[config.mk]
export PLATFORM = asap7
export DESIGN_NAME = ysyx_22041207_dcache_ctrl
export DESIGN_NICKNAME = d
export VERILOG_FILES = /design/src/rtl/ysyx_22041207_dcache_ctrl.sv
export SDC_FILE = /design/constraint.sdc
export NUM_CORES = 1
export LEC_CHECK = 0
export BUFFER_PORTS_ARGS = -buffer_cell BUFx2_ASAP7_75t_R
export CORE_AREA = 1 1 28.5 28.7
export CORNER = TC
export DETAILED_ROUTE_END_ITERATION = 7
export DIE_AREA = 0 0 29.5 29.7
export PLACE_DENSITY = 0.53
export SLEW_MARGIN = 25
export SYNTH_ARGS = -nofsm -noshare
export SYNTH_HDL_FRONTEND = slang
export SYNTH_SLANG_ARGS = --single-unit
[constraint.sdc]
# times in ps, capacitances in fF
create_clock -name clk -period 360 [get_ports clk]
set_clock_uncertainty 15 [all_clocks]
set_input_delay 72 -clock clk [delete_from_list [all_inputs] [get_ports clk]]
set_output_delay 72 -clock clk [all_outputs]
set_load 3 [all_outputs]
[src/rtl/ysyx_22041207_dcache_ctrl.sv]
// Request-side controller for the 2-way/4-set D-cache: probes the array, forwards
// misses and write-through stores to memory, and drives cache fill/invalidate.
module ysyx_22041207_dcache_ctrl (
    input  logic        clk,
    input  logic        rst,
    input  logic        req_valid,
    output logic        req_ready,
    input  logic        req_we,
    input  logic [63:0] req_addr,
    input  logic [63:0] req_wdata,
    input  logic [7:0]  req_wmask,
    output logic        resp_valid,
    output logic [63:0] resp_rdata,
    output logic [63:0] c_read_addr,
    input  logic        c_read_hit,
    input  logic [63:0] c_read_data,
    output logic        c_fill_en,
    output logic [63:0] c_fill_addr,
    output logic [63:0] c_fill_data,
    output logic        c_inv_en,
    output logic [63:0] c_inv_addr,
    output logic [63:0] c_inv_data,
    output logic [7:0]  c_inv_mask,
    output logic        mem_req_valid,
    input  logic        mem_req_ready,
    output logic        mem_req_we,
    output logic [63:0] mem_req_addr,
    output logic [63:0] mem_req_wdata,
    output logic [7:0]  mem_req_wmask,
    input  logic        mem_resp_valid,
    input  logic [63:0] mem_resp_rdata,
    output logic [31:0] perf_hits,
    output logic [31:0] perf_misses,
    output logic [2:0]  dbg_state_o
);
    // Handshake: a request transfers on a rising edge where req_valid && req_ready;
    // mem_req fields hold stable while mem_req_valid && !mem_req_ready.
    localparam logic [2:0] S_IDLE     = 3'd0;
    localparam logic [2:0] S_LOOKUP   = 3'd1;
    localparam logic [2:0] S_MEM_REQ  = 3'd2;
    localparam logic [2:0] S_MEM_WAIT = 3'd3;
    localparam logic [2:0] S_RESP     = 3'd4;

    logic [2:0]  state_q, state_d;
    logic        we_q, we_d;
    logic [63:0] addr_q, addr_d;
    logic [63:0] wdata_q, wdata_d;
    logic [7:0]  wmask_q, wmask_d;
    logic [63:0] rdata_q, rdata_d;
    logic        miss_q, miss_d;
    logic [31:0] perf_hits_q, perf_hits_d;
    logic [31:0] perf_misses_q, perf_misses_d;

    always_comb begin
        state_d       = state_q;
        we_d          = we_q;
        addr_d        = addr_q;
        wdata_d       = wdata_q;
        wmask_d       = wmask_q;
        rdata_d       = rdata_q;
        miss_d        = miss_q;
        perf_hits_d   = perf_hits_q;
        perf_misses_d = perf_misses_q;
        case (state_q)
            S_IDLE: begin
                if (req_valid) begin
                    we_d    = req_we;
                    addr_d  = req_addr;
                    wdata_d = req_wdata;
                    wmask_d = req_wmask;
                    rdata_d = 64'd0;
                    miss_d  = 1'b0;
                    state_d = S_LOOKUP;
                end
            end
            S_LOOKUP: begin
                if (we_q) begin
                    state_d = S_MEM_REQ;
                end else if (c_read_hit) begin
                    rdata_d     = c_read_data;
                    perf_hits_d = perf_hits_q + 32'd1;
                    state_d     = S_RESP;
                end else begin
                    miss_d        = 1'b1;
                    perf_misses_d = perf_misses_q + 32'd1;
                    state_d       = S_MEM_REQ;
                end
            end
            S_MEM_REQ: begin
                if (mem_req_ready) state_d = S_MEM_WAIT;
            end
            S_MEM_WAIT: begin
                if (mem_resp_valid) begin
                    if (!we_q) rdata_d = mem_resp_rdata;
                    state_d = S_RESP;
                end
            end
            S_RESP:  state_d = S_IDLE;
            default: state_d = S_IDLE;
        endcase
    end

    always_ff @(posedge clk) begin
        if (rst) begin
            state_q       <= S_IDLE;
            we_q          <= 1'b0;
            addr_q        <= 64'd0;
            wdata_q       <= 64'd0;
            wmask_q       <= 8'd0;
            rdata_q       <= 64'd0;
            miss_q        <= 1'b0;
            perf_hits_q   <= 32'd0;
            perf_misses_q <= 32'd0;
        end else begin
            state_q       <= state_d;
            we_q          <= we_d;
            addr_q        <= addr_d;
            wdata_q       <= wdata_d;
            wmask_q       <= wmask_d;
            rdata_q       <= rdata_d;
            miss_q        <= miss_d;
            perf_hits_q   <= perf_hits_d;
            perf_misses_q <= perf_misses_d;
        end
    end

    // Every output is decoded from registered state so idle cycles present zeros.
    always_comb begin
        req_ready     = (state_q == S_IDLE) && !rst;
        resp_valid    = 1'b0;
        resp_rdata    = 64'd0;
        c_read_addr   = 64'd0;
        c_fill_en     = 1'b0;
        c_fill_addr   = 64'd0;
        c_fill_data   = 64'd0;
        c_inv_en      = 1'b0;
        c_inv_addr    = 64'd0;
        c_inv_data    = 64'd0;
        c_inv_mask    = 8'd0;
        mem_req_valid = 1'b0;
        mem_req_we    = 1'b0;
        mem_req_addr  = 64'd0;
        mem_req_wdata = 64'd0;
        mem_req_wmask = 8'd0;
        case (state_q)
            S_LOOKUP: begin
                c_read_addr = addr_q;
                if (we_q) begin
                    c_inv_en   = 1'b1;
                    c_inv_addr = addr_q;
                    c_inv_data = wdata_q;
                    c_inv_mask = wmask_q;
                end
            end
            S_MEM_REQ: begin
                mem_req_valid = 1'b1;
                mem_req_we    = we_q;
                mem_req_addr  = {addr_q[63:3], 3'b000};
                mem_req_wdata = wdata_q;
                mem_req_wmask = we_q ? wmask_q : 8'd0;
            end
            S_RESP: begin
                resp_valid = 1'b1;
                resp_rdata = we_q ? 64'd0 : rdata_q;
                if (miss_q) begin
                    c_fill_en   = 1'b1;
                    c_fill_addr = {addr_q[63:3], 3'b000};
                    c_fill_data = rdata_q;
                end
            end
            default: ;
        endcase
    end

    assign perf_hits   = perf_hits_q;
    assign perf_misses = perf_misses_q;
    assign dbg_state_o = state_q;

endmodule

**Word level (Yosys, flattened, before mapping)**

Cells that the tools add are included.

- Bits of input ports: 271
- Word-level logic and storage cells: 74
- Output and inout port bits: 601
- Register bits after elaboration: 269

- $add $sub $neg: 2
- Muxes and demuxes: 39
- Bitwise logic cells: 2
- Reductions and logical operators: 11
- Equality and inequality tests: 11

Operator list:

| cell | number |
|---|---|
| 2-to-1 mux 64 bit | 18 |
| one-hot mux 64 bit (3 select lines) | 1 |
| adder 32 x 1 -> 32 bit (second input constant) | 2 |
| 2-to-1 mux 8 bit | 3 |
| 2-to-1 mux 3 bit | 5 |
| inequality test 2 bit (second input constant) | 7 |
| one-hot mux 3 bit (4 select lines) | 1 |
| 2-to-1 mux 1 bit | 10 |
| AND reduction 3 bit | 3 |
| equality test 3 x 2 -> 1 bit (second input constant) | 2 |
| AND reduction 6 bit | 1 |
| AND reduction 4 bit | 1 |
| equality test 3 x 1 -> 1 bit (second input constant) | 1 |
| equality test 3 bit (second input constant) | 1 |
| zero test 3 bit | 1 |
| nonzero test 3 bit | 1 |
| inverter 1 bit | 2 |
| one-hot mux 1 bit (2 select lines) | 1 |
| AND reduction 2 bit | 1 |
| nonzero test 2 bit | 1 |
| logical AND 1 bit | 1 |
| zero test 1 bit | 1 |

**Depth between registers and ports, before layout**

Gate-level depths: netlist of the first run.

- Word-level depth: 3
- Depth in mapped cells: 9
- Mapped depth without buffers: 5

**Worst setup path after synthesis of the first run**

Ideal clock, no wire load.

- Path kind: register to output
- Start point: register state_q[0] (netlist: dbg_state_o[0])
- End point: output port c_inv_addr[34]
- Stages on the path, launching flop included: 8
- Path buffers: 3
- Slack: -2.8 ps
- Data arrival time: 275.8 ps
- Required time: 273.0 ps
- Path through: DFFHQNx1 -> INVx1 -> AND3x1 -> BUFx2 -> NAND2x1 -> BUFx2 -> BUFx2 -> NOR2x1

- Word-level cells in the longest chain between the ends: 2

Ends and longest elaborated chain:

| what | line | text |
|---|---|---|
| start, declared | 44 | `logic [2:0] state_q, state_d;` |
| start signal, assigned | 115 | `state_q <= state_d;` |
| equality test 3 x 1 -> 1 bit | 145 | `case (state_q)` |
| 2-to-1 mux 64 bit | 145 |  |
| end, declared | 21 | `output logic [63:0] c_inv_addr,` |

No other way between the ends.

**Worst setup path after layout of the first run**

- Start point: register state_q[1] (netlist: dbg_state_o[1])
- End point: output port c_fill_data[49]

- Word-level cells in the longest chain between the ends: 2

Ends and longest elaborated chain:

| what | line | text |
|---|---|---|
| equality test 3 bit | 145 |  |
| 2-to-1 mux 64 bit | 145 |  |
| end, declared | 19 | `output logic [63:0] c_fill_data,` |

No other way between the ends.

==> flow_results.org, run 1 <==
** STA
- For this run, the top clock speed supported by timing is roughly 2300 MHz.
- Worst-margin pin slew :: 219 ps
- Final Hold Slack :: 5.61 ps
- The number of failing hold endpoints at the final stage was 0.
- Setup repair after global routing could not meet its margin everywhere.
- The worst pin sits at a relative slew slack of a little under a third.
- In the finished design, the share of the clock period the worst path needs comes to 120%.
- Setup WS post-layout :: -71.4 ps
- Fin crit period :: around 430 ps
- The final-report max-slew violation count was 0.
- Final setup vio count :: between 500 and 600

** Placement
- Once placement finished, the instance area stood at ~290 µm².
- Number of instances in the placed design :: 2831
- Gp weighted congestion :: between 0.6 and 0.7
- During placement, the flow inserted port buffers numbering 865.
- Detailed placement ended at an HPWL of between 6000 and 7000 µm.

** Synthesis
- Commonest cells in the synthesized netlist :: NOR2x1, DFFHQNx1, BUFx2
- For this run, the number of Yosys warnings is 1.
- Of the synthesized area, sequential elements account for roughly a third.
- In this run the biggest area consumer among cell types represents approximately a third of the synthesized area.
- Synth async-reset ratio :: 0%
- The synthesized netlist occupies a cell area of between 200 and 250 µm².
- Synthesis handed over a netlist of 1844 instances.
- Most area-hungry cell type in the Yosys netlist :: DFFHQNx1
- Each instance of the synthesized netlist takes up on average between 0.1 and 0.15 µm².
- Yosys attributes the largest share of cell area to DFFHQNx1, NOR2x1, NAND2x1.
- Count of different cell masters after synthesis :: 30
- For this run, the leading register cell type out of synthesis is DFFHQNx1.
- Synthesized flop and latch total :: ~270
- Yosys instantiated no cell more often than NOR2x1.

** Floorplanning
- Number of top-level pins :: about 870
- Once the floorplan was initialized, standard cells occupied around 29% of the core.
- Measured along the x axis, the die boundary spans 29.5 µm.
- Core area :: between 700 and 800 µm²
- Die footprint :: just under 900 µm²
- Row generation in the floorplan step produced between 100 and 150 rows.
- In this run the vertical extent of the chip is about 30 µm.

** Routing
- Routed Antenna Nets :: 0
- Initial DRC count :: about 440
- After detailed routing, the average wire length per cell comes to a little under 3 µm.
- Via total after detailed routing :: approximately 21000
- WL final :: between 8000 and 9000 µm
- The first detailed-routing pass ran for 4 iterations.
- Using the TritonRoute via totals, the vias-per-cell ratio works out to slightly above 7.
- Number of DRC violations after detailed routing :: 0

** Worst hold path
- Hold EP :: rdata_q[62]
- The worst hold path begins at mem_resp_rdata[62].
- The path class of the tightest hold or removal check is in2reg.
- Counting instances, the worst hold path has a depth of 3.

** Pwr
- Of the total power, the share spent switching nets is about a third.
- The internal power of the cells totals between 0.0015 and 0.002 W.
- Combinational power share :: between 30% and 40%
- For this design the static power due to leakage is 352 nW.
- Worst supply voltage drop on vdd :: 4380 µV
- Sequential cells account for approximately 44% of the total power.
- Power per cell area :: slightly above 9000 mW/mm²
- Summed over all nets, the switching power comes to just over 0.001 W.
- Clock Power Share :: roughly a quarter

** Clocking
- No sink is reached through more buffers than the 3 on the longest clock path.
- Clock input transition at the sequential cells of the worst setup and hold paths :: approximately 17 ps
- Root buf cell :: BUFx8
- The clock net in this run drives a total of around 270 sinks.
- TritonCTS clock tree :: done
- TritonCTS created 17 clock buffers.
- CTS built an H-tree with a depth of 1.
- Insertion delay of the later-clocked pin in the worst-skew pair :: ~89 ps

** Critical path
- Critical Path End Type :: output pin
- Category of the critical setup timing path :: reg2out
- Start point of the critical path :: dbg_state_o[1]
- Crit Reg-Reg Startpoint :: dbg_state_o[2]
- Data arrival time at the worst-slack endpoint :: about 340 ps
- The number of cells on the worst reg-to-reg path is 9.
- Cell-by-cell trace of the critical path :: NAND2x1, OR3x1, BUFx6f, BUFx3, BUFx12f, NOR2x1, BUFx3
- Largest fanout of any net on the critical path :: 26
- CP Data Required Time :: 273 ps
- CP max stage delay :: 69 ps
- Critical register-to-register path endpoint :: perf_hits[12]
- STA classifies the critical path startpoint as a flop.
- Across all register-to-register paths, the minimum setup slack is -23 ps.
- Cell occurring most often along the worst timing path :: BUFx3
- Cell at the slowest stage of the critical path :: DFFHQNx1

** Run status
- The run finished, with violations left.
- Violated checks :: negative setup slack

** GRT
- In this run the most used layer during global routing was M2.
- Global routing usage on M4 :: between 4 and 5%
- In the global route stage, M3 resource usage came out at around 22%.
- Global Route M2 Usage :: between 20% and 30%
- First-pass GRT wire length :: 12400 µm
- Global routing usage summed across all routing layers :: a little under an eighth
- The via count of the first global-routing pass was ~20000.
- Entering global routing, the biggest net connects between 100 and 150 pins.
- Overflow left after global routing :: 0

** Finish
- Cells with a size suffix above 1 make up a little over half of the layout.
- After the flow finishes, the layout carries non-filler instances totaling between 3000 and 4000.
- Count of antenna diodes in the layout :: 0
- At the end of the flow, the number of nets in the layout was between 3000 and 4000.
- Layout Cell Area excl Fill :: ~330 µm²
- The area growth from synthesis to layout is 46.8%.

** Flow run
- Max-cap violations in this run came to 0.
[cell type report]
class	instances	area [µm²]
clock buffers	25	6.81
well taps	256	7.46
repair buffers	1137	101
clock inverters	4	0.408
flip-flops and latches	269	78.4
inverters	80	3.63
tie cells	6	0.262
multi-input cells	1266	128
fillers	3878	429
[kinds of logic after synthesis]
group / after synthesis / share of synthesized area, %
AOI/OAI and AO/OA: 230 / 12.9
and+or+nand+nor: 996 / 39.8
xor gates and xnor gates: 40 / 2.90
DFF: 269 / 35.3
buffers and inverters: 308 / 9.16
other: 1 / 0.0197
[repair_timing]
action	4_1_cts	5_1_grt
setup buffers	17	7
gates resized for setup	275	204
setup endpoints to repair	526	601
hold buffers	146	1
gates cloned	11	4
endpoints found under the hold margin	146	1
pin swaps	3	6
[layout by cell type (no fill, tap or decap), types with 17 or more instances in the layout]
cell      Yosys  layout
AND2x2       39      39
AND3x1       89      88
AO221x1      64      64
BUFx12f       0      41
BUFx2       222     802
BUFx3         3     192
BUFx6f        2      98
DFFHQNx1    269     269
INVx1        79      75
NAND2x1     211     210
NOR2x1      530     454
NOR2x2        0      76
OA211x2     143     143
OAI21x1      17      17
OR2x2        19      18
OR3x1        45      44
OR4x1        35      35
OR5x1        17      17
XNOR2x2      38      38
[registers in the layout, summed over array words and instances (netlist names)]
signal,cells
we_q,1
addr_q,64
wdata_q,64
wmask_q,8
rdata_q,64
miss_q,1
dbg_state_o,3
perf_hits,32
perf_misses,32
[worst max path at each step]
| stage | endpoint | slack (ps) | depth (start not counted) |
|---|---|---|---|
| 6_report | c_fill_data[49] | -71 | 7 |
| 5_1_grt | c_fill_data[62] | -84 | 7 |
| 2_1_floorplan | c_inv_addr[34] | -3 | 7 |
| 4_1_cts | c_inv_addr[8] | -71 | 7 |
| 3_3_place_gp | perf_misses[14] | 19 | 7 |
| 3_5_place_dp | c_read_addr[57] | 15 | 6 |
[worst max-delay path, delay by kind of cell, from the launching register on]
kind          cells  cell delay, ps
buf+inv           4              89
flops             1              69
simple gates      3              71
[routing by layer]
| metal | wire length (µm) | part of all wire, % | vias to the layer above |
|---|---|---|---|
| M7 | 0 | 0 | - |
| M6 | 0 | 0 | 2 |
| M5 | 664 | 7.5 | 4 |
| M4 | 1020 | 11 | 639 |
| M3 | 3990 | 45 | 1669 |
| M2 | 3220 | 36 | 11291 |
| M1 | - | - | 7867 |
[through the flow]
step                      power (W)  TNS [ps]  setup slack (ps)  util (%)
after floorplan             0.00194     -74.3             -2.82         -
after global placement      0.00212         0              18.6      37.9
after detailed placement    0.00213         0              14.8      37.9
after CTS                   0.00296    -30752             -70.8      42.1
after global routing        0.00307    -38127             -84.3      43.2
final                       0.00299    -29137             -71.4      43.2
[power groups by stage]
stage | sequential, W | clock, W | combinational (W)
6_report | 0.00133 | 0.000741 | 0.000919
3_5_place_dp | 0.00134 | 0 | 0.000792
5_1_grt | 0.00133 | 0.000776 | 0.000958
4_1_cts | 0.00132 | 0.000750 | 0.000893
3_3_place_gp | 0.00134 | 0 | 0.000786
2_1_floorplan | 0.00124 | 0 | 0.000701
Note: power is estimated with default switching activity, not from simulation.
==> run 2: changes to the inputs <==
Clock period 360 ps to 490 ps, I/O delays scaled along.
==> run 2 against run 1 <==
Against the previous run: the flow now finishes without violations; critical endpoint is now mem_req_wdata[23]; non-clock buffer count shrank 220; total power shrank 31%; clock power shrank 33%; largest cell class unchanged; register-to-register slack gained 120 ps; cell area shrank 11%.
==> flow_results.org, run 2 (synthesis results as in run 1) <==
** GRT
- The global-route wire length before repair was 11700 µm (-5.5%).
- The largest net degree at the start of global routing was 86 (-30%).
- Fraction of M3 tracks used by global routing :: 19.4% (-2.2 points)
- GRT busiest layer :: M2
- The via count of the first global-routing pass is 18029 (-8.2%).
- The global-route M2 utilization came to 22.5% (-2.7 points).
- The total global routing overflow is 0 (unchanged).
- The M4 capacity usage during global routing was 5.56% (+0.95 points).
- The global-route total usage across every layer was 10.9% (-0.50 points).

** Clocking
- The total clock sinks is 269 (unchanged).
- TritonCTS built the clock tree.
- Total CTS buffers :: 17 (unchanged)
- The count of hold-fix buffers inserted at cts is 0 (-100%).
- Root buf cell :: BUFx8
- H-tree depth :: 1 (unchanged)
- Clock input transition at the sequential cells of the worst setup and hold paths :: 15 ps (-2 ps)
- Insertion delay of the later-clocked pin in the worst-skew pair :: 88 ps (about the same)
- Buffer depth of the longest clock path :: 3 (unchanged)

** Finish
- The number of inserted filler cells in the final layout came to 3826 (-1.3%).
- From synthesis to final layout, the design area changed by 31.0%.
- In the layout the commonest cells are BUFx2, NOR2x1, DFFHQNx1, NAND2x1, OA211x2.
- Final design utilization :: 38.6% (-4.6 points)
- Most common cell after layout, fill and taps aside :: BUFx2
- The largest registers in the layout are addr_q (64), rdata_q (64), wdata_q (64).
- The net count reported at finish is 2828 (-7.2%).
- The proportion of layout cells with a drive suffix above 1 was 47.7% (-5.9 points).
- The total area of sequential cells came to 78.5 µm² (about the same).
- Count of antenna diodes in the layout :: 0 (unchanged)
- Area occupied by multi-input gates :: 125 µm² (-2.3%)

** Routing
- The via count of the routed design was 19828 (-7.7%).
- The length of routed wiring on M2 is 2960 µm (-8.3%).
- The total wire length came to 8520 µm (-4.3%).
- Detailed-route vias per instance :: 7.03 (-0.42%)
- The total M4 wirelength after detailed routing was 1080 µm (+6.0%).
- Post-DR wirelength/cell :: 3.02 µm (+3.2%)
- The number of DRC violations after detailed-routing iteration 0 came to 528 (+19%).
- The routed length on M3 was 3550 µm (-11%).
- Number of DRC violations after detailed routing :: 0 (unchanged)
- The count of nets left with antenna violations after detail routing came to 0 (unchanged).
- Number of optimization iterations in the first detailed-route pass :: 6 (+2)

** Floorplanning
- The floorplan die area is 876 µm² (unchanged).
- Width of the die :: 29.5 µm (unchanged)
- Number of rows created at floorplan :: 102 (unchanged)
- Number of top-level pins :: 872 (unchanged)
- Starting density of the core :: 29.4% (unchanged)
- Vertical extent of the die :: 29.7 µm (unchanged)
- Core area :: 755 µm² (unchanged)

** Worst hold path
- Classification of the worst-slack hold path :: in2reg
- Hold-critical path depth :: 2 (-1)

** Critical path
- Largest fanout of any net on the critical path :: 39 (+50%)
- In this run the worst setup path begins at dbg_state_o[1].
- The critical path is of the reg2out type.
- End of the critical path :: mem_req_wdata[23]
- CP bufs+invs :: 4 (unchanged)
- The number of cells on the worst reg-to-reg path came to 6 (-3).
- Crit Reg-Reg Startpoint :: dbg_state_o[1]
- The data arrival time of the critical path came to 368 ps (+23 ps).
- The number of stages on the worst setup path came to 6 (-1).
- The worst register-to-register path ends at addr_q[23].
- Startpoint class of the critical path :: flop
- The setup slack of the worst register-to-register path is 94 ps (+116 ps).
- Cell at the slowest stage of the critical path :: DFFHQNx2
- CP Data Required Time :: 377 ps (+104 ps)
- In this design, the largest share of critical-path delay is due to buffers and inverters.
- STA classifies the critical path endpoint as an output pin.
- CP max stage delay :: 68 ps (about the same)
- Cell-by-cell trace of the critical path :: BUFx3, OR3x1, BUFx6f, BUFx12f, NOR2x1, BUFx2

** STA
- Setup repair after global routing could not meet its margin everywhere.
- The worst hold slack is 14.1 ps (+8.50 ps).
- Tightest slew margin relative to the limit :: 25.6% (-6.1 points)
- Derived from the worst setup path, the maximum achievable clock frequency is 2080 MHz.
- Fin crit period :: approximately 480 ps
- Final setup vio count :: 0 (-100%)
- Max Slew Vio Count :: 0 (unchanged)
- The worst path uses between 90% and 100% of the clock period.
- Count of final hold-check violations :: 0 (unchanged)
- The transition time at the pin with the least slew margin was 238 ps (+19.4 ps).

** Placement
- # port buffers :: 865 (unchanged)
- Post-DP HPWL :: 6860 µm (-1.2%)
- Gp weighted congestion :: 0.617 (+0.34%)

** Pwr
- Leak Pwr :: 276 nW (-22%)
- The peak supply drop came to 3570 µV (-19%).
- Power per cell area :: 7030 mW/mm² (-23%)
- Final Total Pwr :: 0.00205 W (-31%)

** Run status
- Outcome :: finished clean

** Flow run
- The max-capacitance violation count was 0 (unchanged).
-- run 2: metrics by stage --
stage	instances	setup TNS, ps	setup slack (ps)	instance area, µm²
2_1_floorplan	1849	0	101	223
3_3_place_gp	2784	0	69.6	281
3_5_place_dp	2784	0	70.6	281
4_1_cts	2812	0	2.69	288
5_1_grt	2822	-82.4	-5.41	291
6_report	2822	0	9.16	291
-- run 2: worst min path at each step --
stage                     startpoint        endpoint  slack [ps]
after CTS                        rst  perf_misses[5]           8
final                            rst  perf_misses[5]          14
after floorplan               miss_q          miss_q          49
after detailed placement      miss_q          miss_q          51
after global placement        miss_q          miss_q          52
after global routing             rst  perf_misses[5]           8
-- run 2: what timing repair did --
item	in CTS	in global routing
cloned	0	2
pin swaps	0	4
endpoints found under the hold margin	0	0
setup endpoints to repair	234	184
gates resized for setup	7	44
setup buffers	0	7
-- run 2: where the power goes --
| part | switching, W | total [W] | leakage, nW | internal (W) |
|---|---|---|---|---|
| sequential | 0.000165 | 0.000971 | 60.4 | 0.000806 |
| clock | 0.000239 | 0.000496 | 9.53 | 0.000256 |
| combinational | 0.000317 | 0.000581 | 206 | 0.000264 |
-- run 2: area by class of cell --
class,instances,share of cell area [%]
clock inverter,2,0.0901
sequential,269,26.9
multi-input combinational,1266,42.9
clock buffer,26,2.08
tie,6,0.0901
inverter,80,1.23
tap,256,2.56
timing repair buffer,917,24.1
-- run 2: metal layers --
metal  vias to the layer above  share of wire (%)
M1                        7427                  -
M7                           -                  0
M6                           0                  0
M3                        1594                 42
M5                           0                 11
M2                       10185                 35
M4                         622                 13
==> run 3: changes to the inputs <==
Settings changed: SETUP_SLACK_MARGIN set to 20.0.
==> run 3 against run 2 <==
Against the previous run: clock power is essentially flat; cell count grew 1.5%; core utilization grew 1.3 points; routed wire length grew 2.4%; first-iteration DRC count grew 8.3%; critical endpoint is now c_fill_addr[10]; largest power group unchanged.
==> flow_results.org, run 3 (synthesis results as in run 1) <==
** Finish
- Number of nets in the finished design :: 2871 (+1.5%)
- Most common cell after layout, fill and taps aside :: BUFx2
- Most used cells in the layout excluding fill and tap cells :: BUFx2, NOR2x1, DFFHQNx1, NAND2x1, OA211x2
- Final cell count without fillers :: 2865 (+1.5%)
- Fraction of final layout cells sized beyond drive strength 1 :: 49.2% (+1.5 points)
- Final-layout fill cell count :: 3839 (+0.34%)
- The largest registers in the layout are addr_q (64), rdata_q (64), wdata_q (64).
- The number of antenna cells inserted was 0 (unchanged).
- Syn-to-layout area delta :: 35.6%

** GRT
- Overflow left after global routing :: 0 (unchanged)
- The global-route total usage across every layer was 11.0% (+0.033 points).
- First-pass GRT wire length :: 11700 µm (+0.32%)
- Number of global-route vias before repair :: 18080 (+0.28%)
- The largest net degree at the start of global routing was 86 (unchanged).

** Critical path
- The number of cells on the worst reg-to-reg path was 6 (unchanged).
- The maximum fanout along the worst path came to 16 (-59%).
- The worst setup path is captured at an output pin.
- The longest individual stage delay on the worst path came to 55 ps (-13 ps).
- Internal reg-to-reg setup slack :: 103 ps (+9 ps)
- The largest individual stage delay along the critical path comes from the cell DFFHQNx1.
- Category of the critical setup timing path :: reg2out
- The required time of the worst setup path is 377 ps (about the same).
- Cell-by-cell trace of the critical path :: BUFx3, BUFx6f, NAND2x2, OR3x1, BUFx10, BUFx6f, BUFx12f, NOR2x1, BUFx2
- The worst register-to-register path ends at addr_q[40].
- The data arrival time of the critical path came to 362 ps (-6 ps).
- Startpoint class of the critical path :: flop
- Among the stages of the critical path, the cell type that occurs most often is BUFx6f.
- Crit Reg-Reg Startpoint :: dbg_state_o[1]

** Routing
- Via total after detailed routing :: 20256 (+2.2%)
- Length of routed M4 wiring :: 1090 µm (+0.46%)
- WL final :: 8730 µm (+2.4%)
- Post-DR wirelength/cell :: 3.05 µm (+0.88%)
- Number of DRC violations after detailed routing :: 0 (unchanged)
- M3 wire length :: 3680 µm (+3.8%)
- The length of routed wiring on M2 is 3030 µm (+2.4%).
- Initial DRC count :: 572 (+8.3%)
- Routed Antenna Nets :: 0 (unchanged)
- Detailed-route vias per instance :: 7.07 (+0.63%)
- Number of optimization iterations in the first detailed-route pass :: 5 (-1)

** Placement
- Post-DP HPWL :: 6860 µm (unchanged)
- Number of instances in the placed design :: 2784 (unchanged)
- Worst slack, placed :: 70.6 ps (unchanged)
- The count of input and output buffers is 865 (unchanged).
- Gp weighted congestion :: 0.617 (unchanged)

** STA
- Count of final hold-check violations :: 0 (unchanged)
- The ratio of final minimum period to clock period is 96.9% (-1.2 points).
- Final setup vio count :: 0 (unchanged)
- The clock period minus final worst setup slack came to 475 ps (-5.81 ps).
- Setup repair after global routing missed its margin :: true
- Final Hold Slack :: 14.4 ps (+0.260 ps)
- The final-report max-slew violation count was 0 (unchanged).
- Setup WS post-layout :: 15.0 ps (+5.81 ps)
- The tightest slew margin relative to the limit came to 31.5% (+5.9 points).
- The transition time at the pin with the least slew margin is 219 ps (-19.0 ps).
- Highest Clock Rate :: 2110 MHz (+1.2%)
- Setup Total Neg Slack :: 0 ps (unchanged)

** Flow run
- The max-capacitance violation count is 0 (unchanged).

** Worst hold path
- The cell count of the worst hold path was 2 (unchanged).
- The min-delay analysis places its worst path in the category in2reg.
- The path with the worst hold slack has its endpoint at perf_misses[5].
- In this run the most critical hold path is launched from rst.

** Clocking
- Insertion delay of the later-clocked pin in the worst-skew pair :: 88 ps (about the same)
- Number of sinks driven by the clock tree :: 269 (unchanged)
- Total CTS buffers :: 17 (unchanged)
- H-tree depth :: 1 (unchanged)
- TritonCTS built the clock tree.
- Clock input transition at the sequential cells of the worst setup and hold paths :: 16 ps (about the same)
- The count of hold-fix buffers inserted at cts came to 0 (unchanged).
- The buffer depth of the longest clock path is 3 (unchanged).
- The cell sitting at the root of the clock tree is a BUFx8.

** Floorplanning
- The horizontal die dimension came to 29.5 µm (unchanged).
- Number of top-level pins :: 872 (unchanged)
- Core area :: 755 µm² (unchanged)
- The chip height was 29.7 µm (unchanged).
- Die footprint :: 876 µm² (unchanged)
- Starting density of the core :: 29.4% (unchanged)
- Number of rows created at floorplan :: 102 (unchanged)

** Pwr
- The cell area power density came to 6900 mW/mm² (-1.8%).
- The peak supply drop is 3790 µV (+6.2%).
- Final Total Pwr :: 0.00208 W (+1.6%)
- Leak Pwr :: 303 nW (+10%)

** Run status
- The run finished with clean final reports.
-- run 3: worst max-delay path: cells and delay by family, from the launching register on --
kind | cells | cell delay [ps]
buffers and inverters | 6 | 145
flip-flops | 1 | 55
AND/OR/NAND/NOR | 3 | 55
-- run 3: what timing repair did --
action,4_1_cts,5_1_grt
pin swaps,1,5
endpoints found under the hold margin,0,0
resized for setup,42,132
setup endpoints to repair,471,437
setup buffers,5,32
cloned,1,14
-- run 3: how the worst max path moves through the flow --
stage	slack (ps)	startpoint	end	cells past startpoint
3_5_place_dp	71	dbg_state_o[0]	c_inv_data[19]	6
4_1_cts	13	dbg_state_o[0]	c_fill_data[59]	7
2_1_floorplan	101	dbg_state_o[0]	c_inv_addr[34]	7
6_report	15	dbg_state_o[0]	c_fill_addr[10]	9
5_1_grt	-5	dbg_state_o[0]	c_fill_addr[10]	9
3_3_place_gp	70	dbg_state_o[0]	c_inv_data[19]	6
-- run 3: metal layers --
| metal | part of all wire (%) | global-route usage [%] |
|---|---|---|
| M2 | 35 | 22.6 |
| M3 | 42 | 19.5 |
| M4 | 12 | 5.56 |
| M5 | 11 | 6.94 |
| M6 | 0 | 0 |
| M7 | 0 | 0 |
-- run 3: through the flow --
step           instance area (µm²)  utilization (%)
2_1_floorplan                  223                -
3_3_place_gp                   281             37.2
3_5_place_dp                   281             37.2
4_1_cts                        290             38.4
5_1_grt                        301             39.9
6_report                       301             39.9
-- run 3: layout make-up --
type | count | area (µm²) | area share (%)
clock inverters | 2 | 0.262 | 0.0871
flip-flops and latches | 269 | 78.5 | 26.0
well taps | 256 | 7.46 | 2.48
repair buffers | 960 | 79.2 | 26.3
clock buffers | 26 | 6.07 | 2.01
tie cells | 6 | 0.262 | 0.0871
multi-input cells | 1266 | 126 | 41.8
inverters | 80 | 3.59 | 1.19
-- run 3: report_power, final --
part	internal, W	total [W]	switching, W
Sequential	0.000806	0.000975	0.000168
Combinational	0.000284	0.000610	0.000325
Clock	0.000256	0.000495	0.000239
Total	0.00135	0.00208	0.000733
